--- src/rtl/i2s_pkg.sv ---
// Shared types and constants for the I2S sample scheduler.
package i2s_pkg;

   localparam int DATA_W_DEF = 12;
   localparam int CNT_W      = 16;

   typedef struct packed {
      logic [DATA_W_DEF-1:0] left;
      logic [DATA_W_DEF-1:0] right;
   } frame_t;

   typedef enum logic [1:0] {
      ST_IDLE   = 2'd0,
      ST_FILL   = 2'd1,
      ST_STREAM = 2'd2,
      ST_DRAIN  = 2'd3
   } state_e;

   function automatic logic [CNT_W-1:0] sat_inc(input logic [CNT_W-1:0] v);
      return (v == {CNT_W{1'b1}}) ? v : v + {{(CNT_W-1){1'b0}}, 1'b1};
   endfunction

endpackage

--- src/rtl/i2s_sample_scheduler_if.sv ---
// Producer stream and I2S master connections of the sample scheduler.
interface i2s_sample_scheduler_if #(parameter int DATA_W = 12);

   logic              in_valid;
   logic              in_ready;
   logic [DATA_W-1:0] in_left;
   logic [DATA_W-1:0] in_right;
   logic              right_n_left;
   logic              i2s_enable;
   logic [DATA_W-1:0] left_audio;
   logic [DATA_W-1:0] right_audio;

   modport master (
      output in_valid, in_left, in_right, right_n_left,
      input  in_ready, i2s_enable, left_audio, right_audio
   );

   modport slave (
      input  in_valid, in_left, in_right, right_n_left,
      output in_ready, i2s_enable, left_audio, right_audio
   );

endinterface

--- src/rtl/i2s_sample_scheduler_fifo.sv ---
// Synchronous first-word-fall-through FIFO with occupancy output.
module stereo_fifo #(
   parameter int WIDTH = 24,
   parameter int DEPTH = 8
) (
   input  logic                     clk,
   input  logic                     rst,
   input  logic                     i_push,
   input  logic                     i_pop,
   input  logic [WIDTH-1:0]         i_wdata,
   output logic [WIDTH-1:0]         o_rdata,
   output logic [$clog2(DEPTH):0]   o_level
);

   localparam int PTR_W = $clog2(DEPTH);

   logic [WIDTH-1:0] r_mem [DEPTH];
   logic [PTR_W-1:0] r_wr_ptr;
   logic [PTR_W-1:0] r_rd_ptr;
   logic [PTR_W:0]   r_level;

   // Pointers wrap naturally because DEPTH is a power of two.
   always_ff @(posedge clk or negedge rst) begin
      if (!rst) begin
         r_wr_ptr <= '0;
         r_rd_ptr <= '0;
         r_level  <= '0;
         for (int i = 0; i < DEPTH; i++) begin
            r_mem[i] <= '0;
         end
      end else begin
         if (i_push) begin
            r_mem[r_wr_ptr] <= i_wdata;
            r_wr_ptr        <= r_wr_ptr + PTR_W'(1);
         end
         if (i_pop) begin
            r_rd_ptr <= r_rd_ptr + PTR_W'(1);
         end
         case ({i_push, i_pop})
            2'b10:   r_level <= r_level + (PTR_W+1)'(1);
            2'b01:   r_level <= r_level - (PTR_W+1)'(1);
            default: r_level <= r_level;
         endcase
      end
   end

   assign o_rdata = r_mem[r_rd_ptr];
   assign o_level = r_level;

endmodule

--- src/rtl/i2s_sample_scheduler.sv ---
// Feeds buffered stereo frames to an I2S master, updating each channel only
// at the slot boundary that follows it.
module i2s_sample_scheduler
   import i2s_pkg::*;
#(
   parameter int DATA_W           = DATA_W_DEF,
   parameter int FIFO_DEPTH       = 8,
   parameter int MUTE_ON_UNDERRUN = 1,
   parameter int START_LEVEL      = 2
) (
   input  logic                         clk,
   input  logic                         rst,
   input  logic                         run,
   i2s_sample_scheduler_if.slave        bus,
   output logic [$clog2(FIFO_DEPTH):0]  fifo_level,
   output logic                         underrun,
   output logic [CNT_W-1:0]             underrun_count
);

   localparam int LVL_W = $clog2(FIFO_DEPTH) + 1;

   state_e            r_state;
   state_e            w_state_nxt;
   logic              r_sync1, r_sync2, r_hist;
   logic              w_rise, w_fall;
   logic [LVL_W-1:0]  w_level;
   logic [2*DATA_W-1:0] w_head;
   logic              w_push, w_pop, w_in_ready, w_active, w_empty;
   logic [DATA_W-1:0] r_left, r_right, r_pending;
   logic              r_enable, r_underrun;
   logic [CNT_W-1:0]  r_count;

   stereo_fifo #(.WIDTH(2*DATA_W), .DEPTH(FIFO_DEPTH)) u_fifo (
      .clk     (clk),
      .rst     (rst),
      .i_push  (w_push),
      .i_pop   (w_pop),
      .i_wdata ({bus.in_left, bus.in_right}),
      .o_rdata (w_head),
      .o_level (w_level)
   );

   // right_n_left is BCLK-derived, so it is resynchronized before edge detection.
   always_ff @(posedge clk or negedge rst) begin
      if (!rst) begin
         r_sync1 <= 1'b0;
         r_sync2 <= 1'b0;
         r_hist  <= 1'b0;
      end else begin
         r_sync1 <= bus.right_n_left;
         r_sync2 <= r_sync1;
         r_hist  <= r_sync2;
      end
   end

   assign w_rise     = r_sync2 & ~r_hist;
   assign w_fall     = ~r_sync2 & r_hist;
   assign w_active   = (r_state == ST_STREAM) || (r_state == ST_DRAIN);
   assign w_empty    = (w_level == '0);
   assign w_in_ready = (w_level < LVL_W'(FIFO_DEPTH)) && ((r_state != ST_IDLE) || run)
                       && (r_state != ST_DRAIN);
   assign w_push     = bus.in_valid & w_in_ready;
   assign w_pop      = w_active & w_rise & ~w_empty;

   // State register.
   always_ff @(posedge clk or negedge rst) begin
      if (!rst) begin
         r_state <= ST_IDLE;
      end else begin
         r_state <= w_state_nxt;
      end
   end

   // Next-state decode.
   always_comb begin
      w_state_nxt = r_state;
      case (r_state)
         ST_IDLE: begin
            if (run) w_state_nxt = ST_FILL;
            else     w_state_nxt = ST_IDLE;
         end
         ST_FILL: begin
            if (!run)                                   w_state_nxt = ST_DRAIN;
            else if (w_level >= LVL_W'(START_LEVEL))    w_state_nxt = ST_STREAM;
            else                                        w_state_nxt = ST_FILL;
         end
         ST_STREAM: begin
            if (!run) w_state_nxt = ST_DRAIN;
            else      w_state_nxt = ST_STREAM;
         end
         ST_DRAIN: begin
            if (run)                    w_state_nxt = ST_STREAM;
            else if (w_empty && w_fall) w_state_nxt = ST_IDLE;
            else                        w_state_nxt = ST_DRAIN;
         end
         default: w_state_nxt = ST_IDLE;
      endcase
   end

   // Sample registers, underrun reporting and the master enable.
   always_ff @(posedge clk or negedge rst) begin
      if (!rst) begin
         r_left     <= '0;
         r_right    <= '0;
         r_pending  <= '0;
         r_enable   <= 1'b0;
         r_underrun <= 1'b0;
         r_count    <= '0;
      end else begin
         r_enable   <= (w_state_nxt == ST_STREAM) || (w_state_nxt == ST_DRAIN);
         r_underrun <= 1'b0;
         if (r_state == ST_IDLE) begin
            r_left    <= '0;
            r_right   <= '0;
            r_pending <= '0;
         end else if (w_active && w_rise) begin
            if (!w_empty) begin
               r_left    <= w_head[2*DATA_W-1:DATA_W];
               r_pending <= w_head[DATA_W-1:0];
            end else begin
               // A drained queue running dry is expected, so only STREAM counts it.
               if (r_state == ST_STREAM) begin
                  r_underrun <= 1'b1;
                  r_count    <= sat_inc(r_count);
               end
               if (MUTE_ON_UNDERRUN != 0) begin
                  r_left    <= '0;
                  r_pending <= '0;
               end
            end
         end else if (w_active && w_fall) begin
            r_right <= r_pending;
         end
      end
   end

   assign bus.in_ready    = w_in_ready;
   assign bus.i2s_enable  = r_enable;
   assign bus.left_audio  = r_left;
   assign bus.right_audio = r_right;
   assign fifo_level      = w_level;
   assign underrun        = r_underrun;
   assign underrun_count  = r_count;

endmodule

--- src/flat_wrapper.sv ---
// flat-port wrapper written by rule: the top's interface ports become plain ports
module i2s_sample_scheduler_flat import i2s_pkg::*;
#(
   parameter int DATA_W           = DATA_W_DEF,
   parameter int FIFO_DEPTH       = 8,
   parameter int MUTE_ON_UNDERRUN = 1,
   parameter int START_LEVEL      = 2
)
  (clk, rst, run, fifo_level, underrun, underrun_count, bus_in_valid, bus_in_left, bus_in_right, bus_right_n_left, bus_in_ready, bus_i2s_enable, bus_left_audio, bus_right_audio);
  i2s_sample_scheduler_if #(.DATA_W(DATA_W)) bus_i ();
  input  logic clk;
  input  logic rst;
  input  logic run;
  output logic [$clog2(FIFO_DEPTH):0] fifo_level;
  output logic underrun;
  output logic [CNT_W-1:0] underrun_count;
  input wire logic [$bits(bus_i.in_valid)-1:0] bus_in_valid;
  input wire logic [$bits(bus_i.in_left)-1:0] bus_in_left;
  input wire logic [$bits(bus_i.in_right)-1:0] bus_in_right;
  input wire logic [$bits(bus_i.right_n_left)-1:0] bus_right_n_left;
  output wire logic [$bits(bus_i.in_ready)-1:0] bus_in_ready;
  output wire logic [$bits(bus_i.i2s_enable)-1:0] bus_i2s_enable;
  output wire logic [$bits(bus_i.left_audio)-1:0] bus_left_audio;
  output wire logic [$bits(bus_i.right_audio)-1:0] bus_right_audio;
  assign bus_i.in_valid = bus_in_valid;
  assign bus_i.in_left = bus_in_left;
  assign bus_i.in_right = bus_in_right;
  assign bus_i.right_n_left = bus_right_n_left;
  assign bus_in_ready = bus_i.in_ready;
  assign bus_i2s_enable = bus_i.i2s_enable;
  assign bus_left_audio = bus_i.left_audio;
  assign bus_right_audio = bus_i.right_audio;
  i2s_sample_scheduler #(.DATA_W(DATA_W), .FIFO_DEPTH(FIFO_DEPTH), .MUTE_ON_UNDERRUN(MUTE_ON_UNDERRUN), .START_LEVEL(START_LEVEL)) u_core (.clk(clk), .rst(rst), .run(run), .bus(bus_i), .fifo_level(fifo_level), .underrun(underrun), .underrun_count(underrun_count));
endmodule
--- config.mk ---
export PLATFORM = asap7
export DESIGN_NAME = i2s_sample_scheduler_flat
export DESIGN_NICKNAME = d
export VERILOG_FILES = /design/src/rtl/i2s_pkg.sv /design/src/rtl/i2s_sample_scheduler_if.sv /design/src/rtl/i2s_sample_scheduler_fifo.sv /design/src/rtl/i2s_sample_scheduler.sv /design/src/flat_wrapper.sv
export SDC_FILE = /design/constraint.sdc
export NUM_CORES = 1
export LEC_CHECK = 0
export BUFFER_PORTS_ARGS = -buffer_cell BUFx2_ASAP7_75t_R
export CORE_MARGIN = 1
export CORE_UTILIZATION = 35
export CORNER = BC
export CTS_CLUSTER_SIZE = 24
export DETAILED_ROUTE_END_ITERATION = 10
export GPL_TIMING_DRIVEN = 0
export SYNTH_ARGS = -nofsm -noshare
export SYNTH_HDL_FRONTEND = slang
export SYNTH_SLANG_ARGS = --single-unit
--- constraint.sdc ---
# times in ps, capacitances in fF
create_clock -name clk -period 310 [get_ports clk]
set_input_delay 62 -clock clk [delete_from_list [all_inputs] [get_ports clk]]
set_output_delay 62 -clock clk [all_outputs]
set_load 5 [all_outputs]
=== Word level (Yosys, flattened, before mapping) ===
Index checks and enable logic that the tools add are counted.

* $add $sub $neg: 5
* Magnitude comparators: 5
* Equal/unequal tests: 10
* Mux-type cells: 27
* Bitwise gates (word level): 12
* Reductions and logical operators: 17

{| class="wikitable"
|+ Operators with widths
! cell !! count
|-
| $bwmux W192 || 1
|-
| $mux W12 || 9
|-
| $bmux W24 S3 || 1
|-
| $demux W24 S3 || 1
|-
| $mux W24 || 3
|-
| $add A16 B1 Y16 const B || 1
|-
| $eq A16 B16 Y1 const B || 1
|-
| $eq A2 B2 Y1 const B || 5
|-
| $ge A4 B4 Y1 const B || 2
|-
| $mux W2 || 4
|-
| $not A3 Y4 || 2
|-
| $pmux W2 S4 || 1
|-
| $pmux W4 S2 || 1
|-
| $reduce_bool A2 Y1 || 4
|-
| $add A3 B1 Y3 const B || 2
|-
| $logic_and A1 B1 Y1 || 6
|-
| $mux W1 || 6
|-
| $and A1 B1 Y1 || 5
|-
| $not A1 Y1 || 5
|-
| $reduce_and A5 Y1 || 1
|-
| $add A4 B1 Y4 const B || 1
|-
| $eq A2 B1 Y1 const B || 2
|-
| $ge A4 B2 Y1 const B || 1
|-
| $logic_not A4 Y1 || 1
|-
| other kinds (8) || 10
|}

* Register bits after elaboration: 261
* Input port bits: 29
* Logic and storage cells: 97

=== Depth between registers and ports, before layout ===
Gate-level depths: netlist (run 1).

* Depth in word-level cells: 8
* Depth in mapped cells: 11
* Gate-level depth less buffers: 8

=== Hierarchy ===
Synthesis (run 1) repeated with hierarchy kept, for this count alone.

* Cell total of the unflattened synthesis: 1256
* Area total of the unflattened synthesis: 187.076 um^2

{| class="wikitable"
|+ By module, submodules not included
! module !! instances !! cells each !! area each (um^2) !! sequential area each (um^2)
|-
| stereo_fifo || 1 || 1028 || 150.072 || 76.574
|-
| i2s_sample_scheduler || 1 || 228 || 37.004 || 21.987
|}

=== Least setup slack after synthesis (run 1) ===
No wires, ideal clock.

* Path type: reg2reg
* Start point: register u_core.r_state[0]
* End point: register u_core.u_fifo.r_level[2], in the netlist u_core.u_fifo.o_level[2]
* Setup time: 14.7 ps
* Data arrival time: 210.4 ps
* Required time: 295.3 ps
* Slack: 84.9 ps
* Cell stages (with the launch flop): 11
* Cell sequence: DFFASRHQNx1 -> NAND2x2 -> BUFx6f -> OA21x2 -> BUFx6f -> NOR2x1 -> FAx1 -> INVx1 -> AND3x1 -> AO21x1 -> XNOR2x2

* Longest elaborated chain between the ends: 7
* Elaborated cells on any way between the ends: 15

{| class="wikitable"
|+ RTL lines
! item !! RTL line !! text
|-
| start, declared || i2s_sample_scheduler.sv:22 || <nowiki>state_e r_state;</nowiki>
|-
| start signal, assigned || i2s_sample_scheduler.sv:70 || <nowiki>r_state <= w_state_nxt;</nowiki>
|-
| $reduce_bool A2 Y1 || i2s_sample_scheduler.sv:60 || <nowiki>assign w_in_ready = (w_level < LVL_W'(FIFO_DEPTH)) && ((r_state != ST_IDLE) || run)</nowiki>
|-
| $logic_or A1 B1 Y1 || i2s_sample_scheduler.sv:60 ||
|-
| $logic_and A1 B1 Y1 || i2s_sample_scheduler.sv:60 ||
|-
| $logic_and A1 B1 Y1 || i2s_sample_scheduler.sv:61 || <nowiki>&& (r_state != ST_DRAIN);</nowiki>
|-
| $and A1 B1 Y1 || i2s_sample_scheduler.sv:62 || <nowiki>assign w_push = bus.in_valid & w_in_ready;</nowiki>
|-
| $eq A2 B1 Y1 or $eq A2 B2 Y1 (tied branches) || i2s_sample_scheduler_fifo.sv:39 || <nowiki>case ({i_push, i_pop})</nowiki>
|-
| $pmux W4 S2 or $reduce_bool A2 Y1 (tied branches) || -- ||
|-
| end signal, assigned || i2s_sample_scheduler_fifo.sv:40 || <nowiki>2'b10: r_level <= r_level + (PTR_W+1)'(1);</nowiki>
|-
| end signal, assigned || i2s_sample_scheduler_fifo.sv:41 || <nowiki>2'b01: r_level <= r_level - (PTR_W+1)'(1);</nowiki>
|-
| end signal, assigned || i2s_sample_scheduler_fifo.sv:42 || <nowiki>default: r_level <= r_level;</nowiki>
|-
| end, declared || i2s_sample_scheduler_fifo.sv:20 || <nowiki>logic [PTR_W:0] r_level;</nowiki>
|}

Several ways; a longest one is shown, not always the timed one.
A chain may end at the register's enable or synchronous reset.

=== Worst setup path in the final report (run 1) ===
* Start point: register u_core.r_state[0]
* End point: output port bus_in_ready

* Longest elaborated chain between the ends: 4
* Elaborated cells on any way between the ends: 5

{| class="wikitable"
|+ RTL lines
! item !! RTL line !! text
|-
| $reduce_bool A2 Y1 || i2s_sample_scheduler.sv:60 ||
|-
| $logic_or A1 B1 Y1 || i2s_sample_scheduler.sv:60 ||
|-
| $logic_and A1 B1 Y1 || i2s_sample_scheduler.sv:60 ||
|-
| $logic_and A1 B1 Y1 * || i2s_sample_scheduler.sv:61 ||
|-
| end, declared || flat_wrapper.sv:21 || <nowiki>output wire logic [$bits(bus_i.in_ready)-1:0] bus_in_ready;</nowiki>
|}

Mark *: on every way between the ends. The rest lies on a longest branch, timed or not.

==> metrics.yaml, run 1 <==
routing:
  ant_nets: 0
  wl_um: 4630
  vias_per_cell: 7.22
  drc_errors: 0
  wl_per_cell_um: 2.59
  first_iter_violations: 378
  vias: 12900
  firstDrtPassIters: 4
sta:
  max_slew_margin: 0.264
  rsz0062_at_grt: "false"
  finalCritPeriodShare: 0.909
  period_minus_slack_ps: 282
  fmax_mhz: 3550
  hold_viol: 0
  final.setup.worst_slack_ps: 28.2
  setup_viol: 0
  finClkSkew_ps: 7.13
  drv_slew: 0
  tightestPinTransition_ps: 235
cts:
  tritoncts: "built"
  cts.sinks: 260
  numCtsBuffers: 15
  cts-root-buf: "BUFx8"
  cts_max_level: 1
  clk_pin_slew_ps: 15
  cts_buffer_depth: 3
  cts_setup_buffers: 0
  clk_latency_ps: 68
pwr:
  leakagePower_uw: 0.113
  power_density_nw_per_um2: 23300
  vdd_ir_drop_max_mv: 6.79
grt:
  grt_pass1_vias: 11500
  grt_overflow_total: 0
  grt_util_all_layers: 0.0887
  grt_max_degree: 95
  grt_pass1_wl_um: 6850
floorplan:
  die_h_um: 25.0
  die_area_um2: 627
  start_util: 0.352
  die_w_um: 25.0
  rows: 85
  boundaryPins: 76
  core-area_um2: 528
placement:
  place_area_um2: 208
  numPortBuffers: 74
  gp_congestion: 0.573
  hpwl_um: 3080
  place_ws_ps: 68.6
logic_synthesis:
  synth-xor-area-share: 0.0149
  synth_comb_area_leader: "compound AO/OA/AOI/OAI gates"
  synth_seq_cells: 260
  synth-simple-area-share: 0.179
  synth_area_um2: 186
  synth_compound_area_frac: 0.190
  yosys_warnings: 1
  synthAdderAreaFrac: 0.00110
  synth_cell_types: 35
  synthCells: 1251
  ys_seq_area_frac: 0.530
  syn_avg_cell_area_um2: 0.149
worst_setup_path:
  cp-end-kind: "primary output"
  crit_chain: "NAND2x2, BUFx6f, OR2x2, OA211x2, BUFx2"
  cp_slowest_stage_delay_ps: 62
  cp.arrival_ps: 220
  startpoint_type: "flop"
  cpMaxStageDelayCell: "DFFASRHQNx1"
  path_buf_inv: 2
  crit_family: "flip-flops"
  crit_required_ps: 248
  path_max_fanout: 10
  crit_type: "flop to primary output"
finish:
  num_antenna_cells: 0
  area_delta_synth_final_pct: 15.4
  drive_gt1_frac: 0.216
  layout.nets: 1635
  stdcell_area_um2: 214
hold_path:
  hold_class: "primary input to flop"
job:
  cap_violations: 0
outcome:
  outcome: "finished, final reports clean"
-- layer usage --
| metal | up-vias | routed length (um) | track usage |
|---|---|---|---|
| M1 | 4567 | - | - |
| M4 | 77 | 497 | 0.0202 |
| M3 | 770 | 2280 | 0.184 |
| M6 | 0 | 0 | 0 |
| M7 | - | 0 | 0 |
| M2 | 7466 | 1770 | 0.214 |
| M5 | 0 | 79 | 0.0138 |
-- layout make-up --
class | instances | area (um^2)
Buffer | 87 | 8.33
Clock buffer | 22 | 5.67
Clock inverter | 4 | 0.365
Fill cell | 2637 | 313
Inverter | 168 | 7.36
Multi-Input combinational cell | 735 | 71.6
Sequential cell | 260 | 98.6
Tap cell | 170 | 4.96
Tie cell | 260 | 11.4
Timing Repair Buffer | 78 | 6.25
-- worst reg2reg max path: cells and delay by family (launching register included) --
| kind | cells | stage delay (ps) |
|---|---|---|
| AO/OA/AOI/OAI | 2 | 40 |
| flip-flops | 1 | 62 |
| buffers and inverters | 4 | 84 |
| AND/OR/NAND/NOR | 2 | 48 |
-- metrics by stage --
stage	setup TNS, ps	hold WS, ps	cells	total power (uW)	util
after floorplan	0	30.8	1510	3630	-
after global placement	-21380	31.9	1754	4060	0.393
after detailed placement	0	31.9	1756	4040	0.395
after CTS	0	2.31	1783	5010	0.406
after global routing	0	4.61	1784	5150	0.406
final	0	6.48	1784	5000	0.406
-- logic make-up (layout without fill, tap and decap cells) --
| group | after synthesis | in the layout |
|---|---|---|
| AO/OA/AOI/OAI | 347 | 347 |
| flip-flops | 260 | 260 |
| XOR/XNOR | 17 | 17 |
| AND/OR/NAND/NOR | 370 | 370 |
| buffers and inverters | 255 | 359 |
| other | 1 | 260 |
| adder cells (fa/ha/maj) | 1 | 1 |
-- layout by cell type, fill, tap and decap left out, types with 20 or more instances in the layout --
cell	count
AO21x1	175
BUFx2	125
NOR2x1	197
INVx1	167
NAND2x1	101
AO21x2	20
OA211x2	101
TIEHIx1	260
OR4x1	31
DFFASRHQNx1	260
AO32x1	24
-- timing repair --
| action | 4_1_cts | 5_1_grt |
|---|---|---|
| endpoints found under the hold margin | 1 | 2 |
| resized for setup | 0 | 0 |
| hold buffers | 1 | 1 |
-- final timing paths --
kind | to | depth (start not counted) | slack (ps) | start
setup / recovery | bus_in_ready | 5 | 28 | u_core.r_state[0]$_DFF_PN0_
setup reg to reg | u_core.u_fifo.r_mem[40]$_DFFE_PN0P_ | 8 | 58 | u_core.r_state[0]$_DFF_PN0_
min in group asynchronous | u_core.bus.right_audio[8]$_DFFE_PN0P_ | 2 | 10 | rst
hold / removal | u_core.r_sync1$_DFF_PN0_ | 2 | 6 | bus_right_n_left
hold reg to reg | u_core.r_sync2$_DFF_PN0_ | 1 | 32 | u_core.r_sync1$_DFF_PN0_
max in group asynchronous | u_core.u_fifo.r_mem[138]$_DFFE_PN0P_ | 3 | 176 | rst
-- state kept, by name (all words and copies together), names as in the netlist --
| signal | count |
|---|---|
| u_core.u_fifo.r_mem | 192 |
| u_core.u_fifo.o_level | 4 |
| u_core.r_sync2 | 1 |
| u_core.r_sync1 | 1 |
| u_core.u_fifo.r_rd_ptr | 3 |
| u_core.r_hist | 1 |
| u_core.r_pending | 12 |
| u_core.r_state | 1 |
| u_core.underrun_count | 16 |
| u_core.bus.left_audio | 12 |
| u_core.bus.i2s_enable | 1 |
| u_core.underrun | 1 |
| u_core.u_fifo.r_wr_ptr | 3 |
| u_core.bus.right_audio | 12 |
-- cells in the mapped netlist (all sizes together) --
library cell,n,area share
OA211,101,0.063
AND2,7,0.0036
OAI21,4,0.0025
OA22,1,0.00078
AND4,7,0.0038
AND3,10,0.0049
INV,168,0.040
AND5,1,0.00063
TIEHI,1,0.00024
NOR2,197,0.093
OA21,7,0.0038
AO21,195,0.093
AO32,24,0.015
OAI22,12,0.0094
FA,1,0.0011
XOR2,1,0.00086
OR4,31,0.017
DFFASRHQN,260,0.53
OR2,3,0.0014
XNOR2,16,0.014
OR3,7,0.0033
BUF,87,0.045
OR5,5,0.0031
AOI21,3,0.0019
NAND2,102,0.048
-- power by group --
group	internal (uW)	total [uW]	switching, uW
sequential	1770	2060	292
clock	518	972	454
combinational	954	1980	1020
total	3240	5000	1770
Power figures use the tool's default switching activity.
==> inputs of run 2 (changes only) <==
--- a/config.mk
+++ b/config.mk
@@ -7,11 +7,12 @@
 export LEC_CHECK = 0
 export BUFFER_PORTS_ARGS = -buffer_cell BUFx2_ASAP7_75t_R
 export CORE_MARGIN = 1
-export CORE_UTILIZATION = 35
+export CORE_UTILIZATION = 50
 export CORNER = BC
 export CTS_CLUSTER_SIZE = 24
 export DETAILED_ROUTE_END_ITERATION = 10
 export GPL_TIMING_DRIVEN = 0
+export PLACE_DENSITY = 0.69
 export SYNTH_ARGS = -nofsm -noshare
 export SYNTH_HDL_FRONTEND = slang
 export SYNTH_SLANG_ARGS = --single-unit
==> constraint.sdc (replaced) <==
# times in ps, capacitances in fF
create_clock -name clk -period 349 [get_ports clk]
set_input_delay 69.8 -clock clk [delete_from_list [all_inputs] [get_ports clk]]
set_output_delay 69.8 -clock clk [all_outputs]
set_load 5 [all_outputs]
==> run 2 against run 1 <==
Die area decreased by 28%; final area increased by 0.69%; first-iteration DRC count decreased by 7.7%; final cell count increased by 0.11%; critical path depth unchanged; core utilization increased by 18 points; sequential cell count unchanged; clock skew decreased by 1.3 ps; hold slack improved by 1.2 ps; routed wire length decreased by 4.3%; critical endpoint unchanged; highest routed layer unchanged.
==> metrics.yaml, run 2 (synthesis gave the netlist of run 1 again) <==
grt:
  grt_pass1_vias: 11500  # -0.23%
  grt_max_degree: 85  # -11%
  grt_overflow_total: 0  # unchanged
  grt_pass1_wl_um: 6550  # -4.3%
  grt_util_all_layers: 0.116  # +0.0270
sta:
  setup_viol: 0  # unchanged
  hold_viol: 0  # unchanged
  hold_ws_ps: 7.66  # +1.17 ps
  period_minus_slack_ps: 299
  final.setup.worst_slack_ps: 49.6  # +21.4 ps
  fmax_mhz: 3340
  finClkSkew_ps: 5.78  # -1.35 ps
  max_slew_margin: 0.356  # +0.0919
  tightestPinTransition_ps: 206  # -29.4 ps
  rsz0062_at_grt: "false"
  finalCritPeriodShare: 0.858
  drv_slew: 0  # unchanged
routing:
  wl_um: 4430  # -4.3%
  first_iter_violations: 349  # -7.7%
  firstDrtPassIters: 4  # unchanged
  wl_per_cell_um: 2.48  # -4.4%
  drc_errors: 0  # unchanged
  ant_nets: 0  # unchanged
  vias: 13200  # +2.6%
  vias_per_cell: 7.40  # +2.5%
placement:
  hpwl_um: 2960  # -3.9%
  place_ws_ps: 101  # +32.8 ps
  numPortBuffers: 74  # unchanged
  gp_congestion: 0.591  # +3.2%
outcome:
  outcome: "finished, final reports clean"
cts:
  cts.sinks: 260  # unchanged
  clk_latency_ps: 77  # +9 ps
  tritoncts: "built"
  numCtsBuffers: 30  # +15
  cts-root-buf: "BUFx4"
  ctsResizeCount: 0  # unchanged
  cts_buffer_depth: 3  # unchanged
  cts_max_level: 1  # unchanged
  clk_pin_slew_ps: 13  # -2 ps
floorplan:
  rows: 71  # -16%
  die_h_um: 21.3  # -15%
  die_area_um2: 453  # -28%
  boundaryPins: 76  # unchanged
  die_w_um: 21.3  # -15%
  start_util: 0.504  # +0.152
  core-area_um2: 369  # -30%
worst_setup_path:
  crit_type: "flop to primary output"
  cp-end-kind: "primary output"
  startpoint_type: "flop"
  crit_required_ps: 279  # +31 ps
  path_max_fanout: 10  # unchanged
  cp.arrival_ps: 230  # +10 ps
finish:
  seqCellArea_um2: 98.6  # unchanged
  area_delta_synth_final_pct: 16.2
  multi_input_area_um2: 71.6  # unchanged
  drive_gt1_frac: 0.231  # +0.0143
  largest-register: "u_core.u_fifo.r_mem"
  num_antenna_cells: 0  # unchanged
  fill_cells: 1936  # -27%
  layout.nets: 1652  # +1.0%
  final_cell_mix: "DFFASRHQNx1 (260), TIEHIx1 (260), NOR2x1 (197), AO21x1 (175), INVx1 (167)"
  largest_reg_flops: 192  # unchanged
pwr:
  power_density_nw_per_um2: 21000  # -10%
  leakagePower_uw: 0.114  # +1.0%
  vdd_ir_drop_max_mv: 6.14  # -9.5%
hold_path:
  hold_class: "primary input to async pin"
job:
  cap_violations: 0  # unchanged
-- run 2: changes by cell type in the layout (fill, tap and decap cells not counted) --
cell     delta
BUFx4       +3
BUFx16f    -11
BUFx8      +31
BUFx5       +1
BUFx12      -2
BUFx6f      -1
INVx3       -2
BUFx2      +12
INVx8       -1
-- run 2: worst max-delay path: stages (launching register included) --
cell         delay [ps]
DFFASRHQNx1          62
NAND2x2              19
BUFx6f               18
OR2x2                15
OA211x2              19
BUFx2                19
-- run 2: routing by layer --
metal / track usage / vias up / wire (um)
M1: - / 4614 / -
M2: 0.285 / 7489 / 1640
M3: 0.239 / 1027 / 2150
M4: 0.0232 / 88 / 531
M5: 0.0207 / 0 / 105
M6: 0 / 0 / 0
M7: 0 / - / 0
-- run 2: layout make-up --
cell class	count	share of cell area
tap	142	0.0192
clock buffer	53	0.0365
multi-input combinational	735	0.332
clock inverter	1	0.000338
inverter	168	0.0341
timing repair buffer	80	0.0307
sequential	260	0.456
tie	260	0.0527
buffer	87	0.0386
-- run 2: path summary, 6_finish.rpt --
path / from / end / slack [ps] / cells past startpoint
min: rst / u_core.bus.right_audio[8]$_DFFE_PN0P_ / 8 / 2
max reg2reg: u_core.r_state[0]$_DFF_PN0_ / u_core.u_fifo.r_mem[133]$_DFFE_PN0P_ / 102 / 8
max in group asynchronous: rst / u_core.u_fifo.r_mem[135]$_DFFE_PN0P_ / 183 / 5
max: u_core.r_state[0]$_DFF_PN0_ / bus_in_ready / 50 / 5
min reg2reg: u_core.r_sync1$_DFF_PN0_ / u_core.r_sync2$_DFF_PN0_ / 33 / 1
min in group clk: bus_in_right[7] / u_core.u_fifo.r_mem[175]$_DFFE_PN0P_ / 14 / 2
-- run 2: timing repair --
item | in CTS | in global routing
hold buffers | 2 | 1
endpoints found under the hold margin | 6 | 1
setup buffers | 0 | 0
-- run 2: stage by stage --
stage	std cells	total power (uW)	instance area (um^2)	TNS, ps	utilization
3_5_place_dp	1729	3580	208	0	0.564
5_1_grt	1786	4660	216	0	0.586
6_report	1786	4540	216	0	0.586
4_1_cts	1785	4530	216	0	0.586
3_3_place_gp	1726	3580	207	-11173	0.561
2_1_floorplan	1510	3230	197	0	-
-- run 2: report_power, final --
| group | internal (uW) | total, uW | switching, uW |
|---|---|---|---|
| clock | 563 | 960 | 398 |
| combinational | 849 | 1740 | 894 |
| sequential | 1570 | 1830 | 262 |
==> inputs of run 3 (changes only) <==
--- a/config.mk
+++ b/config.mk
@@ -13,6 +13,7 @@
 export DETAILED_ROUTE_END_ITERATION = 10
 export GPL_TIMING_DRIVEN = 0
 export PLACE_DENSITY = 0.69
+export REMOVE_ABC_BUFFERS = 1
 export SYNTH_ARGS = -nofsm -noshare
 export SYNTH_HDL_FRONTEND = slang
 export SYNTH_SLANG_ARGS = --single-unit
==> run 3 against run 2 <==
Core utilization is 1.4 points lower; routed wire length is 17% lower; total power is 1.5% lower; count of clock-buffer cells in the layout is 3 lower; critical endpoint unchanged; sequential cell count stayed put; hold slack better by 0.20 ps; clock power is 2% lower; critical path depth is 1 lower; setup slack worse by 29 ps; final area is 2.3% lower; sequential power hardly changed; largest power group unchanged; register-to-register slack worse by 74 ps.
==> metrics.yaml, run 3 (synthesis gave the netlist of run 1 again) <==
cts:
  numCtsBuffers: 31  # +3.3%
  clk_latency_ps: 80  # +2 ps
  cts_setup_buffers: 0  # unchanged
  cts_buffer_depth: 3  # unchanged
  ctsResizeCount: 0  # unchanged
  cts-root-buf: "BUFx4"
  tritoncts: "built"
  cts_max_level: 1  # unchanged
  ctsHoldBuffers: 2  # unchanged
  clk_pin_slew_ps: 12  # about the same
  cts.sinks: 260  # unchanged
sta:
  rsz0062_at_grt: "false"
  setup_viol: 0  # unchanged
  final.setup.worst_slack_ps: 20.4  # -29.1 ps
  hold_viol: 0  # unchanged
  fin_setup_tns_ps: 0  # unchanged
  finalCritPeriodShare: 0.941  # +0.0835
  drv_slew: 0  # unchanged
  fmax_mhz: 3040  # -8.9%
  tightestPinTransition_ps: 195  # -11.3 ps
  period_minus_slack_ps: 329  # +29.1 ps
  finClkSkew_ps: 7.82  # +2.04 ps
  max_slew_margin: 0.392  # +0.0352
pwr:
  intPower_uw: 3010  # +0.81%
  clock_power_share: 0.211  # about the same
  power_frac_comb: 0.374  # -0.010
  vdd_ir_drop_max_mv: 6.36  # +3.5%
  netSwitchingPower_uw: 1460  # -5.9%
  leakagePower_uw: 0.109  # -4.5%
  p_sw_frac: 0.327  # -0.0152
  power_frac_seq: 0.415  # +0.011
  power_density_nw_per_um2: 21200  # +0.89%
routing:
  wl_m3_um: 1760  # -18%
  firstDrtPassIters: 4  # unchanged
  wl_um: 3670  # -17%
  wl_per_cell_um: 2.14  # -14%
  vias_per_cell: 7.09  # -4.2%
  ant_nets: 0  # unchanged
  vias: 12100  # -8.2%
  drc_errors: 0  # unchanged
  first_iter_violations: 319  # -8.6%
  wl_m2_um: 1440  # -12%
  wl_m4_um: 382  # -28%
finish:
  drive_gt1_frac: 0.196  # -0.0342
  fill_cells: 1904  # -1.7%
  area_delta_synth_final_pct: 13.4
  layout.nets: 1580  # -4.4%
  largest_reg_flops: 192  # unchanged
  num_antenna_cells: 0  # unchanged
  stdcell_area_um2: 211  # -2.3%
  final_util: 0.572  # -0.0138
  largest-register: "u_core.u_fifo.r_mem"
  final_cell_mix: "DFFASRHQNx1 (260), TIEHIx1 (260), NOR2x1 (197), AO21x1 (175), INVx1 (167)"
floorplan:
  boundaryPins: 76  # unchanged
  start_util: 0.504  # unchanged
  core-area_um2: 369  # unchanged
  rows: 71  # unchanged
  die_w_um: 21.3  # unchanged
  die_area_um2: 453  # unchanged
  die_h_um: 21.3  # unchanged
grt:
  grt_overflow_total: 0  # unchanged
  gr-usage-m3: 0.194  # -0.0445
  top_usage_layer: "M2"
  grt_util_all_layers: 0.0965  # -0.0192
  grt_max_degree: 97  # +14%
  grt_pass1_vias: 10800  # -5.8%
  grt.m2_usage: 0.242  # -0.0430
  grt_pass1_wl_um: 5720  # -13%
  use_m4: 0.0214  # -0.00180
worst_setup_path:
  crit_type: "flop to primary output"
  crit_required_ps: 279  # about the same
  cp-end-kind: "primary output"
  startpoint_type: "flop"
  path_max_fanout: 29  # +19
  cp.arrival_ps: 259  # +29 ps
outcome:
  outcome: "finished, final reports clean"
placement:
  hpwl_um: 2130  # -28%
  place_ws_ps: 36.2  # -65.2 ps
  numPortBuffers: 75  # +1.4%
  place_area_um2: 203  # -2.3%
  gp_congestion: 0.537  # -9.2%
job:
  cap_violations: 0  # unchanged
hold_path:
  hold_class: "primary input to async pin"
## run 3: cell count changes in the layout (fill, tap and decap cells not counted), moves of 3 or more
cell     before  now
BUFx8        37   32
BUFx2       137   89
BUFx12f       2    6
AND4x1        7    4
BUFx16f       3    6
BUFx12        1    5
BUFx6f       18    2
AND4x2        0    3
BUFx3        17    0
## run 3: per-layer routing
layer | up-vias | share of wire
M1 | 4464 | -
M2 | 6838 | 0.39
M3 | 752 | 0.48
M4 | 76 | 0.10
M5 | 0 | 0.024
M6 | 0 | 0
M7 | - | 0
## run 3: metrics by stage
step / hold slack, ps / cells / power [uW]
3_3_place_gp: 33.8 / 1640 / 3370
2_1_floorplan: 30.8 / 1423 / 3120
3_5_place_dp: 32.7 / 1656 / 3540
5_1_grt: 5.11 / 1711 / 4610
6_report: 7.86 / 1711 / 4470
4_1_cts: 0.939 / 1710 / 4480
## run 3: worst max-delay path, cell delays in order (launching register included)
cell and delay (ps):
DFFASRHQNx1 62, NAND2x2 49, OR2x2 29, OA211x2 19
BUFx2 19
## run 3: final timing paths
path | start | endpoint | slack, ps | cells after the start
hold reg to reg | u_core.r_sync1$_DFF_PN0_ | u_core.r_sync2$_DFF_PN0_ | 32 | 1
min in group clk | bus_in_left[9] | u_core.u_fifo.r_mem[93]$_DFFE_PN0P_ | 10 | 2
setup reg to reg | u_core.u_fifo.r_rd_ptr[1]$_DFFE_PN0P_ | u_core.bus.left_audio[2]$_DFFE_PN0P_ | 27 | 9
max in group asynchronous | rst | u_core.u_fifo.r_mem[158]$_DFFE_PN0P_ | 182 | 4
hold / removal | rst | u_core.u_fifo.r_mem[190]$_DFFE_PN0P_ | 8 | 2
setup / recovery | u_core.bus.i2s_enable$_DFF_PN0_ | bus_in_ready | 20 | 4
## run 3: cell type report
class / instances / area, um^2 / area share
Sequential cell: 260 / 98.6 / 0.467
Multi-Input combinational cell: 735 / 71.6 / 0.340
Tie cell: 260 / 11.4 / 0.0539
Timing Repair Buffer: 94 / 10.1 / 0.0478
Clock buffer: 50 / 7.48 / 0.0355
Inverter: 168 / 7.36 / 0.0349
Tap cell: 142 / 4.14 / 0.0196
Clock inverter: 2 / 0.219 / 0.00104
## run 3: power by group through the flow
| stage | registers, uW | logic [uW] | clock network (uW) |
|---|---|---|---|
| 2_1_floorplan | 1920 | 1200 | 0 |
| 3_3_place_gp | 1960 | 1410 | 0 |
| 3_5_place_dp | 1880 | 1660 | 0 |
| 4_1_cts | 1860 | 1670 | 950 |
| 5_1_grt | 1880 | 1750 | 988 |
| 6_report | 1860 | 1670 | 941 |
